## src/rtl/mem_pkg.sv

```systemverilog
// Shared definitions for the memory stage.
// Contents: funct3 load/store encodings, FSM states, byte-enable patterns and the
// access-size decode used by both the lane logic and the misalignment check.
package mem_pkg;

    // funct3 encodings for loads and stores
    localparam logic [2:0] F3_LB  = 3'b000;
    localparam logic [2:0] F3_LH  = 3'b001;
    localparam logic [2:0] F3_LW  = 3'b010;
    localparam logic [2:0] F3_LBU = 3'b100;
    localparam logic [2:0] F3_LHU = 3'b101;
    localparam logic [2:0] F3_SB  = 3'b000;
    localparam logic [2:0] F3_SH  = 3'b001;
    localparam logic [2:0] F3_SW  = 3'b010;

    // Base byte-enable patterns, shifted into place by the low address bits
    localparam logic [3:0] BE_NONE = 4'b0000;
    localparam logic [3:0] BE_BYTE = 4'b0001;
    localparam logic [3:0] BE_HALF = 4'b0011;
    localparam logic [3:0] BE_WORD = 4'b1111;

    typedef enum logic {
        IDLE,
        WAIT
    } mem_state_t;

    typedef enum logic [1:0] {
        SZ_BYTE,
        SZ_HALF,
        SZ_WORD
    } acc_size_t;

    // Stores recognise only sb/sh as narrow; loads also treat lbu/lhu as narrow.
    // Every other encoding is a full-word access.
    function automatic acc_size_t access_size(input logic is_store, input logic [2:0] funct3);
        acc_size_t sz;
        sz = SZ_WORD;
        if (is_store) begin
            case (funct3)
                F3_SB:   sz = SZ_BYTE;
                F3_SH:   sz = SZ_HALF;
                default: sz = SZ_WORD;
            endcase
        end else begin
            case (funct3)
                F3_LB, F3_LBU: sz = SZ_BYTE;
                F3_LH, F3_LHU: sz = SZ_HALF;
                default:       sz = SZ_WORD;
            endcase
        end
        return sz;
    endfunction

endpackage

```

## src/rtl/mem_stage_load_extend.sv

```systemverilog
// Load lane select and sign/zero extension (purely combinational).
// Picks the byte or half addressed by addr_i out of the read word and extends it
// according to funct3; unknown encodings pass the whole word.
module load_extend
    import mem_pkg::*;
(
    input  logic [31:0] rdata_i,
    input  logic [1:0]  addr_i,
    input  logic [2:0]  funct3_i,
    output logic [31:0] data_o
);

    logic [7:0]  byte_sel;
    logic [15:0] half_sel;

    // Lane select by address, then extend by access type
    always_comb begin
        byte_sel = rdata_i[{addr_i, 3'b000} +: 8];
        half_sel = addr_i[1] ? rdata_i[31:16] : rdata_i[15:0];
        case (funct3_i)
            F3_LB:   data_o = {{24{byte_sel[7]}}, byte_sel};
            F3_LH:   data_o = {{16{half_sel[15]}}, half_sel};
            F3_LBU:  data_o = {24'h000000, byte_sel};
            F3_LHU:  data_o = {16'h0000, half_sel};
            default: data_o = rdata_i;
        endcase
    end

endmodule

```

## src/rtl/mem_stage.sv

```systemverilog
// Pipeline memory stage: EX/MEM register, request/acknowledge data-memory port
// with byte strobes, load extension and the MEM/WB register.
// Optional build macro MISALIGN_CHECK_EN: when defined, misaligned half/word
// accesses are suppressed (no request, no stall) and flagged on MisalignW_o.
module mem_stage
    import mem_pkg::*;
#(
    parameter int DATA_WIDTH = 32,
    parameter int ADDR_WIDTH = 32
) (
    input  logic                  clk_i,
    input  logic                  rst_i,
    input  logic [DATA_WIDTH-1:0] ALUResultE_i,
    input  logic [DATA_WIDTH-1:0] WriteDataE_i,
    input  logic [DATA_WIDTH-1:0] PCPlus4E_i,
    input  logic [4:0]            RdE_i,
    input  logic                  RegWriteE_i,
    input  logic                  MemWriteE_i,
    input  logic                  MemReadE_i,
    input  logic [1:0]            ResultSrcE_i,
    input  logic [2:0]            Funct3E_i,
    output logic                  DMemReq_o,
    output logic                  DMemWe_o,
    output logic [ADDR_WIDTH-1:0] DMemAddr_o,
    output logic [DATA_WIDTH-1:0] DMemWData_o,
    output logic [3:0]            DMemBe_o,
    input  logic                  DMemAck_i,
    input  logic [DATA_WIDTH-1:0] DMemRData_i,
    output logic                  StallM_o,
    output logic [DATA_WIDTH-1:0] ALUResultW_o,
    output logic [DATA_WIDTH-1:0] ReadDataW_o,
    output logic [DATA_WIDTH-1:0] PCPlus4W_o,
    output logic [4:0]            RdW_o,
    output logic                  RegWriteW_o,
    output logic [1:0]            ResultSrcW_o,
    output logic                  MisalignW_o
);

    // EX/MEM register
    logic [DATA_WIDTH-1:0] alu_m_q, alu_m_d;
    logic [DATA_WIDTH-1:0] wdata_m_q, wdata_m_d;
    logic [DATA_WIDTH-1:0] pc4_m_q, pc4_m_d;
    logic [4:0]            rd_m_q, rd_m_d;
    logic                  regwrite_m_q, regwrite_m_d;
    logic                  memwrite_m_q, memwrite_m_d;
    logic                  memread_m_q, memread_m_d;
    logic [1:0]            resultsrc_m_q, resultsrc_m_d;
    logic [2:0]            funct3_m_q, funct3_m_d;

    // MEM/WB register
    logic [DATA_WIDTH-1:0] alu_w_q, alu_w_d;
    logic [DATA_WIDTH-1:0] rdata_w_q, rdata_w_d;
    logic [DATA_WIDTH-1:0] pc4_w_q, pc4_w_d;
    logic [4:0]            rd_w_q, rd_w_d;
    logic                  regwrite_w_q, regwrite_w_d;
    logic [1:0]            resultsrc_w_q, resultsrc_w_d;
    logic                  misalign_w_q, misalign_w_d;

    mem_state_t state_q, state_d;

    acc_size_t             size;
    logic                  mem_op;
    logic                  misalign;
    logic                  pending;
    logic                  req;
    logic                  stall;
    logic [3:0]            be;
    logic [DATA_WIDTH-1:0] wdata_lanes;
    logic [DATA_WIDTH-1:0] load_val;

    load_extend u_load_extend (
        .rdata_i  (DMemRData_i),
        .addr_i   (alu_m_q[1:0]),
        .funct3_i (funct3_m_q),
        .data_o   (load_val)
    );

    // Access decode: size, misalignment, byte strobes and lane-replicated store data
    always_comb begin
        mem_op = memread_m_q | memwrite_m_q;
        size   = access_size(memwrite_m_q, funct3_m_q);
`ifdef MISALIGN_CHECK_EN
        misalign = mem_op & (((size == SZ_HALF) & alu_m_q[0]) |
                             ((size == SZ_WORD) & (|alu_m_q[1:0])));
`else
        misalign = 1'b0;
`endif
        pending = mem_op & ~misalign;
        case (size)
            SZ_BYTE: begin
                be          = BE_BYTE << alu_m_q[1:0];
                wdata_lanes = {4{wdata_m_q[7:0]}};
            end
            SZ_HALF: begin
                be          = BE_HALF << {alu_m_q[1], 1'b0};
                wdata_lanes = {2{wdata_m_q[15:0]}};
            end
            default: begin
                be          = BE_WORD;
                wdata_lanes = wdata_m_q;
            end
        endcase
    end

    // Request FSM: request is raised combinationally in IDLE and held through WAIT
    always_comb begin
        state_d = state_q;
        req     = 1'b0;
        stall   = 1'b0;
        case (state_q)
            IDLE: begin
                if (pending) begin
                    req   = 1'b1;
                    stall = ~DMemAck_i;
                    if (!DMemAck_i) begin
                        state_d = WAIT;
                    end
                end
            end
            WAIT: begin
                req   = 1'b1;
                stall = ~DMemAck_i;
                if (DMemAck_i) begin
                    state_d = IDLE;
                end
            end
            default: state_d = IDLE;
        endcase
    end

    // EX/MEM next value: capture execute outputs unless the stage is stalled
    always_comb begin
        alu_m_d       = alu_m_q;
        wdata_m_d     = wdata_m_q;
        pc4_m_d       = pc4_m_q;
        rd_m_d        = rd_m_q;
        regwrite_m_d  = regwrite_m_q;
        memwrite_m_d  = memwrite_m_q;
        memread_m_d   = memread_m_q;
        resultsrc_m_d = resultsrc_m_q;
        funct3_m_d    = funct3_m_q;
        if (!stall) begin
            alu_m_d       = ALUResultE_i;
            wdata_m_d     = WriteDataE_i;
            pc4_m_d       = PCPlus4E_i;
            rd_m_d        = RdE_i;
            regwrite_m_d  = RegWriteE_i;
            memwrite_m_d  = MemWriteE_i;
            memread_m_d   = MemReadE_i;
            resultsrc_m_d = ResultSrcE_i;
            funct3_m_d    = Funct3E_i;
        end
    end

    // MEM/WB next value: a bubble while stalled, otherwise the completed instruction
    always_comb begin
        alu_w_d       = '0;
        rdata_w_d     = '0;
        pc4_w_d       = '0;
        rd_w_d        = '0;
        regwrite_w_d  = 1'b0;
        resultsrc_w_d = '0;
        misalign_w_d  = 1'b0;
        if (!stall) begin
            alu_w_d       = alu_m_q;
            pc4_w_d       = pc4_m_q;
            rd_w_d        = rd_m_q;
            resultsrc_w_d = resultsrc_m_q;
            regwrite_w_d  = regwrite_m_q & ~misalign;
            misalign_w_d  = misalign;
            // a load paired with a store is a store, so no read data
            if (memread_m_q && !memwrite_m_q && !misalign) begin
                rdata_w_d = load_val;
            end
        end
    end

    // Pipeline and FSM state registers
    always_ff @(posedge clk_i or posedge rst_i) begin
        if (rst_i) begin
            state_q       <= IDLE;
            alu_m_q       <= '0;
            wdata_m_q     <= '0;
            pc4_m_q       <= '0;
            rd_m_q        <= '0;
            regwrite_m_q  <= 1'b0;
            memwrite_m_q  <= 1'b0;
            memread_m_q   <= 1'b0;
            resultsrc_m_q <= '0;
            funct3_m_q    <= '0;
            alu_w_q       <= '0;
            rdata_w_q     <= '0;
            pc4_w_q       <= '0;
            rd_w_q        <= '0;
            regwrite_w_q  <= 1'b0;
            resultsrc_w_q <= '0;
            misalign_w_q  <= 1'b0;
        end else begin
            state_q       <= state_d;
            alu_m_q       <= alu_m_d;
            wdata_m_q     <= wdata_m_d;
            pc4_m_q       <= pc4_m_d;
            rd_m_q        <= rd_m_d;
            regwrite_m_q  <= regwrite_m_d;
            memwrite_m_q  <= memwrite_m_d;
            memread_m_q   <= memread_m_d;
            resultsrc_m_q <= resultsrc_m_d;
            funct3_m_q    <= funct3_m_d;
            alu_w_q       <= alu_w_d;
            rdata_w_q     <= rdata_w_d;
            pc4_w_q       <= pc4_w_d;
            rd_w_q        <= rd_w_d;
            regwrite_w_q  <= regwrite_w_d;
            resultsrc_w_q <= resultsrc_w_d;
            misalign_w_q  <= misalign_w_d;
        end
    end

    assign DMemReq_o    = req;
    assign DMemWe_o     = req & memwrite_m_q;
    assign DMemAddr_o   = req ? {alu_m_q[ADDR_WIDTH-1:2], 2'b00} : '0;
    assign DMemWData_o  = req ? wdata_lanes : '0;
    assign DMemBe_o     = req ? be : BE_NONE;
    assign StallM_o     = stall;
    assign ALUResultW_o = alu_w_q;
    assign ReadDataW_o  = rdata_w_q;
    assign PCPlus4W_o   = pc4_w_q;
    assign RdW_o        = rd_w_q;
    assign RegWriteW_o  = regwrite_w_q;
    assign ResultSrcW_o = resultsrc_w_q;
    assign MisalignW_o  = misalign_w_q;

endmodule

```

## config.mk

```make
export PLATFORM = asap7
export DESIGN_NAME = mem_stage
export DESIGN_NICKNAME = d
export VERILOG_FILES = /design/src/rtl/mem_pkg.sv /design/src/rtl/mem_stage_load_extend.sv /design/src/rtl/mem_stage.sv
export SDC_FILE = /design/constraint.sdc
export NUM_CORES = 1
export LEC_CHECK = 0
export ABC_AREA = 1
export ABC_CLOCK_PERIOD_IN_PS = 1828
export BUFFER_PORTS_ARGS = -buffer_cell BUFx2_ASAP7_75t_R
export CAP_MARGIN = 40
export CORE_AREA = 1 1 19.2 19.4
export CORNER = TC
export DETAILED_ROUTE_END_ITERATION = 16
export DIE_AREA = 0 0 20.2 20.4
export PLACE_DENSITY = 0.7
export SYNTH_ARGS = -nofsm -noshare
export SYNTH_HDL_FRONTEND = slang
export SYNTH_SLANG_ARGS = --single-unit
export TNS_END_PERCENT = 10
```

## constraint.sdc

```tcl
# times in ps, capacitances in fF
create_clock -name clk_i -period 1828 [get_ports clk_i]
set_input_delay 365.6 -clock clk_i [delete_from_list [all_inputs] [get_ports clk_i]]
set_output_delay 365.6 -clock clk_i [all_outputs]
set_load 2 [all_outputs]
```

==> run metrics, run 1 <==
run status=finished clean; Via Count=between 10000 and 15000; CP Capture Type=output pin; Inst Count DP=1606; remaining global-route overflow=0; adder-cell share of the synthesized area=0%; Slowest-stage cell, CP=DFFASRHQNx1; Skew-Pair Late Insertion Delay=approximately 99 ps; Area growth syn-to-layout=27.9%; CTS tree=built; Chip Width=between 20 and 25 um; worst slew pin tran=around 320 ps; XOR/XNOR Fraction of Synth Area=0%; post-DP HPWL=roughly 2300 um; final worst-path cycle share=51.1%; Fin Setup TNS=0 ps; first-pass GRT wire length=4960 um; simple logic cell fraction of the synthesized area=between 10% and 20%; sequential share of the synthesized area=55.3%; crit-path cells=INVx4, AO21x1, INVx4, NAND2x1, AOI21x1, BUFx2; final setup violation count=0; post-synthesis cell area=147 um2; library cells used by synthesis=26; Post-CTS Setup Bufs=0; antenna-violating nets left=0; leakage power=120 nW; Max Cap Violations=0; Mapped Cells=about 1000; Finished Layout Cells=between 1500 and 2000; Slew headroom=under 10%; Cell Rows=between 60 and 70; clock-pin slew on the worst setup and hold paths=~16 ps; Synthesis Warnings=1; post-synth top area cell=DFFASRHQNx1; DRC=0; Iteration-0 DRC Markers=between 200 and 300; n_diodes=0; top post-synthesis cells by area=DFFASRHQNx1 (55%), NOR2x1 (8.2%), NAND2x1 (6.8%); Critical Path Fanout Max=33; count leader, synth=DFFASRHQNx1; CTS sink count=~210; ys flop type=DFFASRHQNx1; chip height=20.4 um; class of the worst hold path=flip-flop to flip-flop; PortBufs=roughly 320; Routed WL per cell=between 1.5 and 2 um; layout cell share with drive strength beyond 1=around 31%; Compound-Gate Fraction of Synth Area=approximately 17%; ys async rst share=100%; Pins Over Slew Limit=0; Seq cells post-synth=between 200 and 250; RD Place Congestion=0.560; Period minus WS final=approximately 930 ps; WP data arrival=around 570 ps; CTS Buf Count=26; final hold violation count=0; power per standard cell area=1880 nW/um2; critical path type=flip-flop to output pin; required time at the worst-slack endpoint=1462 ps; die outline area=approximately 400 um2; largest net degree at the start of global routing=roughly 210; DRT Wirelength=3180 um; vias in the first global route=between 9000 and 10000; H-tree levels=1; fin nets=between 1500 and 2000; clock skew=9.13 ps; Top Ports=320; first drt pass iteration count=3; CP Buf/Inv Count=3; top cell family by delay on the critical path=buffers and inverters; unrepaired setup endpoints after global routing=false; Yosys top cell area share=roughly 55%; max frequency=around 1100 MHz; Root Driver=BUFx4; post-DR vias/cell=6.05; post-CTS sizing=0; fill count=1811; largest family of logic cells by synthesized area=simple AND/OR/NAND/NOR gates; Peak VDD IR=0.000569 V; synth cell count leaders=DFFASRHQNx1 (214), INVx1 (169), NOR2x1 (138); Starting Density=44.7%; Hold Buf Count CTS=0; most frequent CP cell=INVx4; Overall Global Routing Usage=between 9 and 10%; average cell area after synthesis=around 0.15 um2; Placeable Area=between 300 and 400 um2; Max Buffers Root-to-Sink=3; crit path launch type=flip-flop; largest stage delay on the critical path=about 130 ps
[final cells by class]
class	instances	area [um2]	area share, %
clock inverters	1	0.0729	0.0389
well taps	134	3.91	2.08
multi-input cells	543	52.1	27.8
repair buffers	327	25.3	13.5
tie cells	217	9.49	5.06
clock buffers	45	7.61	4.06
inverters	174	7.79	4.15
flip-flops and latches	214	81.1	43.3
[worst register-to-register path: cells and delay by family (launching register included)]
kind	cells	stage delay, ps
AND/OR/NAND/NOR	3	134
flip-flops	1	70
buffers and inverters	6	458
AO/OA/AOI/OAI	1	25
[cell families (layout without fill, tap and decap cells)]
| logic type | Yosys count | count (layout) |
|---|---|---|
| simple gates | 309 | 309 |
| buf+inv | 239 | 547 |
| other cells | 2 | 217 |
| flops | 214 | 214 |
| compound gates | 234 | 234 |
[path summary, 6_finish.rpt]
kind | start | end | slack, ps | cells after the start
worst max-delay path | funct3_m_q[1]$_DFFE_PP0N_ | DMemWData_o[14] | 894 | 6
worst min-delay path | pc4_m_q[15]$_DFFE_PP0N_ | PCPlus4W_o[15]$_DFF_PP0_ | 55 | 1
worst max register to register | memwrite_m_q$_DFFE_PP0N_ | pc4_m_q[25]$_DFFE_PP0N_ | 1118 | 10
worst min register to register | pc4_m_q[15]$_DFFE_PP0N_ | PCPlus4W_o[15]$_DFF_PP0_ | 55 | 1
max in group asynchronous | rst_i | ALUResultW_o[1]$_DFF_PP0_ | 1341 | 3
min in group asynchronous | rst_i | pc4_m_q[4]$_DFFE_PP0N_ | 285 | 2
[registers in the layout (all words and copies together) (netlist names)]
| signal | flops |
|---|---|
| ALUResultW_o | 32 |
| PCPlus4W_o | 32 |
| ReadDataW_o | 32 |
| alu_m_q | 32 |
| pc4_m_q | 32 |
| wdata_m_q | 32 |
| RdW_o | 5 |
| rd_m_q | 5 |
| funct3_m_q | 3 |
| ResultSrcW_o | 2 |
| resultsrc_m_q | 2 |
| RegWriteW_o | 1 |
| memread_m_q | 1 |
| memwrite_m_q | 1 |
| regwrite_m_q | 1 |
| state_q | 1 |
[placed cells by master (no fill, tap or decap)]
master | netlist | routed
AND2x2 | 7 | 7
AND2x4 | 2 | 2
AND3x1 | 4 | 4
AND4x1 | 1 | 1
AO21x1 | 47 | 47
AOI21x1 | 62 | 62
AOI22x1 | 1 | 1
BUFx10 | 0 | 8
BUFx2 | 41 | 321
BUFx24 | 0 | 4
BUFx3 | 17 | 4
BUFx4 | 0 | 3
BUFx6f | 3 | 3
BUFx8 | 0 | 29
DFFASRHQNx1 | 214 | 214
INVx1 | 169 | 168
INVx2 | 3 | 3
INVx3 | 0 | 1
INVx4 | 2 | 3
NAND2x1 | 114 | 114
NOR2x1 | 138 | 138
NOR2x2 | 2 | 2
NOR3x1 | 1 | 1
OA21x2 | 81 | 81
OAI21x1 | 43 | 43
OR2x2 | 2 | 2
OR3x1 | 38 | 38
TIEHIx1 | 1 | 214
TIELOx1 | 1 | 3
[metrics by stage]
step	hold WS, ps	util, %	instance area, um2	total power, W	setup WS, ps
3_3_place_gp	60.5	54.3	178	0.000225	953
3_5_place_dp	61.0	54.4	178	0.000226	951
4_1_cts	53.4	56.7	186	0.000355	900
5_1_grt	56.4	57.1	187	0.000365	871
2_1_floorplan	59.7	-	156	0.000201	875
6_report	54.7	57.1	187	0.000353	894
[routing by layer]
layer,routed length [um],track usage (%),vias to the layer above
M1,-,-,3842
M2,1130,20.5,5343
M3,1440,17.5,644
M4,429,4.88,186
M5,186,3.02,2
M6,0,0,0
M7,0,0,-
[power breakdown]
group / internal, W / switching, W
clock network: 0.0000803 / 0.0000492
logic: 0.0000387 / 0.0000502
registers: 0.000124 / 0.0000112
Note: power is estimated with default switching activity, not from simulation.
==> inputs of run 2 (changes only) <==
--- a/config.mk
+++ b/config.mk
@@ -5,15 +5,15 @@
 export SDC_FILE = /design/constraint.sdc
 export NUM_CORES = 1
 export LEC_CHECK = 0
-export ABC_AREA = 1
-export ABC_CLOCK_PERIOD_IN_PS = 1828
+export ABC_AREA = 0
+export ABC_CLOCK_PERIOD_IN_PS = 770
 export BUFFER_PORTS_ARGS = -buffer_cell BUFx2_ASAP7_75t_R
 export CAP_MARGIN = 40
-export CORE_AREA = 1 1 19.2 19.4
+export CORE_AREA = 1 1 19.1 19.3
 export CORNER = TC
 export DETAILED_ROUTE_END_ITERATION = 16
-export DIE_AREA = 0 0 20.2 20.4
-export PLACE_DENSITY = 0.7
+export DIE_AREA = 0 0 20.1 20.3
+export PLACE_DENSITY = 0.73
 export SYNTH_ARGS = -nofsm -noshare
 export SYNTH_HDL_FRONTEND = slang
 export SYNTH_SLANG_ARGS = --single-unit
==> constraint.sdc (replaced) <==
# times in ps, capacitances in fF
create_clock -name clk_i -period 770 [get_ports clk_i]
set_input_delay 154 -clock clk_i [delete_from_list [all_inputs] [get_ports clk_i]]
set_output_delay 154 -clock clk_i [all_outputs]
set_load 2 [all_outputs]
==> run 2 against run 1 <==
Net effect: die area shrank 0.98%; combinational power grew to 2.6 times the previous value; first-iteration DRC count shrank 7.6%; synthesized cell count shrank 5.0%; sequential cell count is the same; routed wire length grew 3.6%; design area shrank 1.0%; clock-buffer cell count grew 1; utilization shrank 0.26 points; clock skew shrank 1.4 ps; critical path depth shrank 2; critical path type unchanged; critical endpoint is now DMemWData_o[19].
==> run metrics, run 2 <==
M2 wire length=between 1000 and 1500 um; Yosys top cell area share=between 50% and 60%; H-tree levels=1; FF-to-FF setup slack=approximately 330 ps; clock skew=7.72 ps; largest net degree at the start of global routing=118; Skew-Pair Late Insertion Delay=around 99 ps; most common cell after layout, fill and taps aside=BUFx2; hold_ws=54.6 ps; Synthesis Warnings=1; post-CTS sizing=0; class of the worst hold path=flip-flop to flip-flop; crit path launch type=flip-flop; final setup violation count=0; count leader, synth=DFFASRHQNx1; vias in the first global route=around 9500; Max Cap Violations=0; clock-pin slew on the worst setup and hold paths=15 ps; DRC=0; max frequency=approximately 1600 MHz; CTS sink count=between 200 and 250; Peak VDD IR=0.00124 V; Slew headroom=27.0%; Seq cells post-synth=around 210; worst slew pin tran=234 ps; required time at the worst-slack endpoint=between 600 and 700 ps; Top Ports=320; Overall Global Routing Usage=about a tenth; Routed WL per cell=2.05 um; Fin Setup TNS=0 ps; fin nets=1600; remaining global-route overflow=0; WP data arrival=470 ps; average cell area after synthesis=around 0.15 um2; Pins Over Slew Limit=0; power per standard cell area=4630 nW/um2; Period minus WS final=624 ps; top post-synthesis cells by area=DFFASRHQNx1 (56%), NOR2x1 (12%), AO21x1 (8.1%); Max Buffers Root-to-Sink=3; Finished Layout Cells=1609; run status=finished clean; CP Capture Type=output pin; final worst-path cycle share=roughly four fifths; library cells used by synthesis=33; Chip Width=about 20 um; post-synth top area cell=DFFASRHQNx1; DRT Wirelength=~3300 um; critical path type=flip-flop to output pin; routed length on M3=~1600 um; Mapped Cells=about 950; n_diodes=0; RD Place Congestion=approximately 0.57; chip height=just over 20 um; leakage power=~120 nW; Starting Density=44.5%; antenna-violating nets left=0; Root Driver=BUFx4; Final Power=between 0.0008 and 0.0009 W; unrepaired setup endpoints after global routing=false; Area growth syn-to-layout=27.7%; post-DP HPWL=2480 um; Post-CTS Setup Bufs=0; CTS Buf Count=26; ys async rst share=100%; final core occ=a little under three fifths; die outline area=408 um2; Placeable Area=roughly 330 um2; Iteration-0 DRC Markers=~230; sequential share of the synthesized area=a little under three fifths; most frequent cells in the layout=BUFx2 (322), DFFASRHQNx1 (214), TIEHIx1 (214); layout cell share with drive strength beyond 1=between 30% and 40%; Hold Buf Count CTS=0; final hold violation count=0; Via Count=between 10000 and 15000; Inst Count DP=approximately 1600; post-synthesis cell area=145 um2; synth cell count leaders=DFFASRHQNx1 (214), NOR2x1 (191), AO21x1 (134); Cell Rows=67; first-pass GRT wire length=5070 um; post-DR vias/cell=6.23; first drt pass iteration count=4; CTS tree=built; DR WL M4=~390 um; Critical Path Fanout Max=50; ys flop type=DFFASRHQNx1; PortBufs=between 300 and 400
[run 2: cell types whose count changed after synthesis, moves of 30 or more]
cell     before  now
NAND2x1     114   19
OA21x2       81   51
OR3x1        38    0
NOR2x1      138  191
AO21x1       47  134
INVx1       169  127
AOI21x1      62    2
OAI21x1      43    1
AND2x2        7   59
OA211x2       0   34
[run 2: power by group]
| part | internal [W] | leakage [nW] | switching, W |
|---|---|---|---|
| combinational | 0.000108 | 75.7 | 0.000123 |
| sequential | 0.000293 | 35.4 | 0.0000321 |
| clock | 0.000187 | 10.4 | 0.000115 |
| total | 0.000588 | 121 | 0.000270 |
[run 2: worst paths after layout]
kind / start / to / depth (start not counted)
hold reg to reg: pc4_m_q[25]$_DFFE_PP0N_ / PCPlus4W_o[25]$_DFF_PP0_ / 1
hold / removal: pc4_m_q[25]$_DFFE_PP0N_ / PCPlus4W_o[25]$_DFF_PP0_ / 1
max in group asynchronous: rst_i / rd_m_q[2]$_DFFE_PP0N_ / 4
min in group asynchronous: rst_i / pc4_m_q[30]$_DFFE_PP0N_ / 2
setup reg to reg: memwrite_m_q$_DFFE_PP0N_ / PCPlus4W_o[21]$_DFF_PP0_ / 7
setup / recovery: memwrite_m_q$_DFFE_PP0N_ / DMemWData_o[19] / 4
[run 2: final cells by class]
| type | instances | area (um2) |
|---|---|---|
| Fill cell | 1703 | 141 |
| Sequential cell | 214 | 81.1 |
| Multi-Input combinational cell | 540 | 51.4 |
| Timing Repair Buffer | 327 | 26.1 |
| Tie cell | 217 | 9.49 |
| Clock buffer | 46 | 7.57 |
| Inverter | 130 | 5.82 |
| Tap cell | 134 | 3.91 |
| Clock inverter | 1 | 0.0729 |
[run 2: per-stage QoR]
step                      cell area (um2)  setup slack [ps]
after global placement                175               266
after CTS                             185               150
final                                 186               146
after detailed placement              177               257
after global routing                  186               128
after floorplan                       155              28.3
[run 2: kinds of logic (layout without fill, tap and decap cells)]
family	Yosys count	count (layout)	synth area share, %
flops	214	214	55.9
compound gates	248	248	17.4
other cells	2	217	0.0602
simple gates	292	292	18.0
buf+inv	192	504	8.68
[run 2: metal layers]
metal	vias to the layer above	track usage [%]	part of all wire [%]
M1	3782	-	-
M2	5348	20.2	33
M3	668	19.6	48
M4	219	3.86	12
M5	2	3.68	7.1
M6	2	0	0
M7	-	0.139	0.15
[run 2: critical path, cell delays in order, from the launching register on]
cell and delay (ps):
DFFASRHQNx1 80, AND3x4 83, INVx1 88, OA211x2 72, BUFx2 24
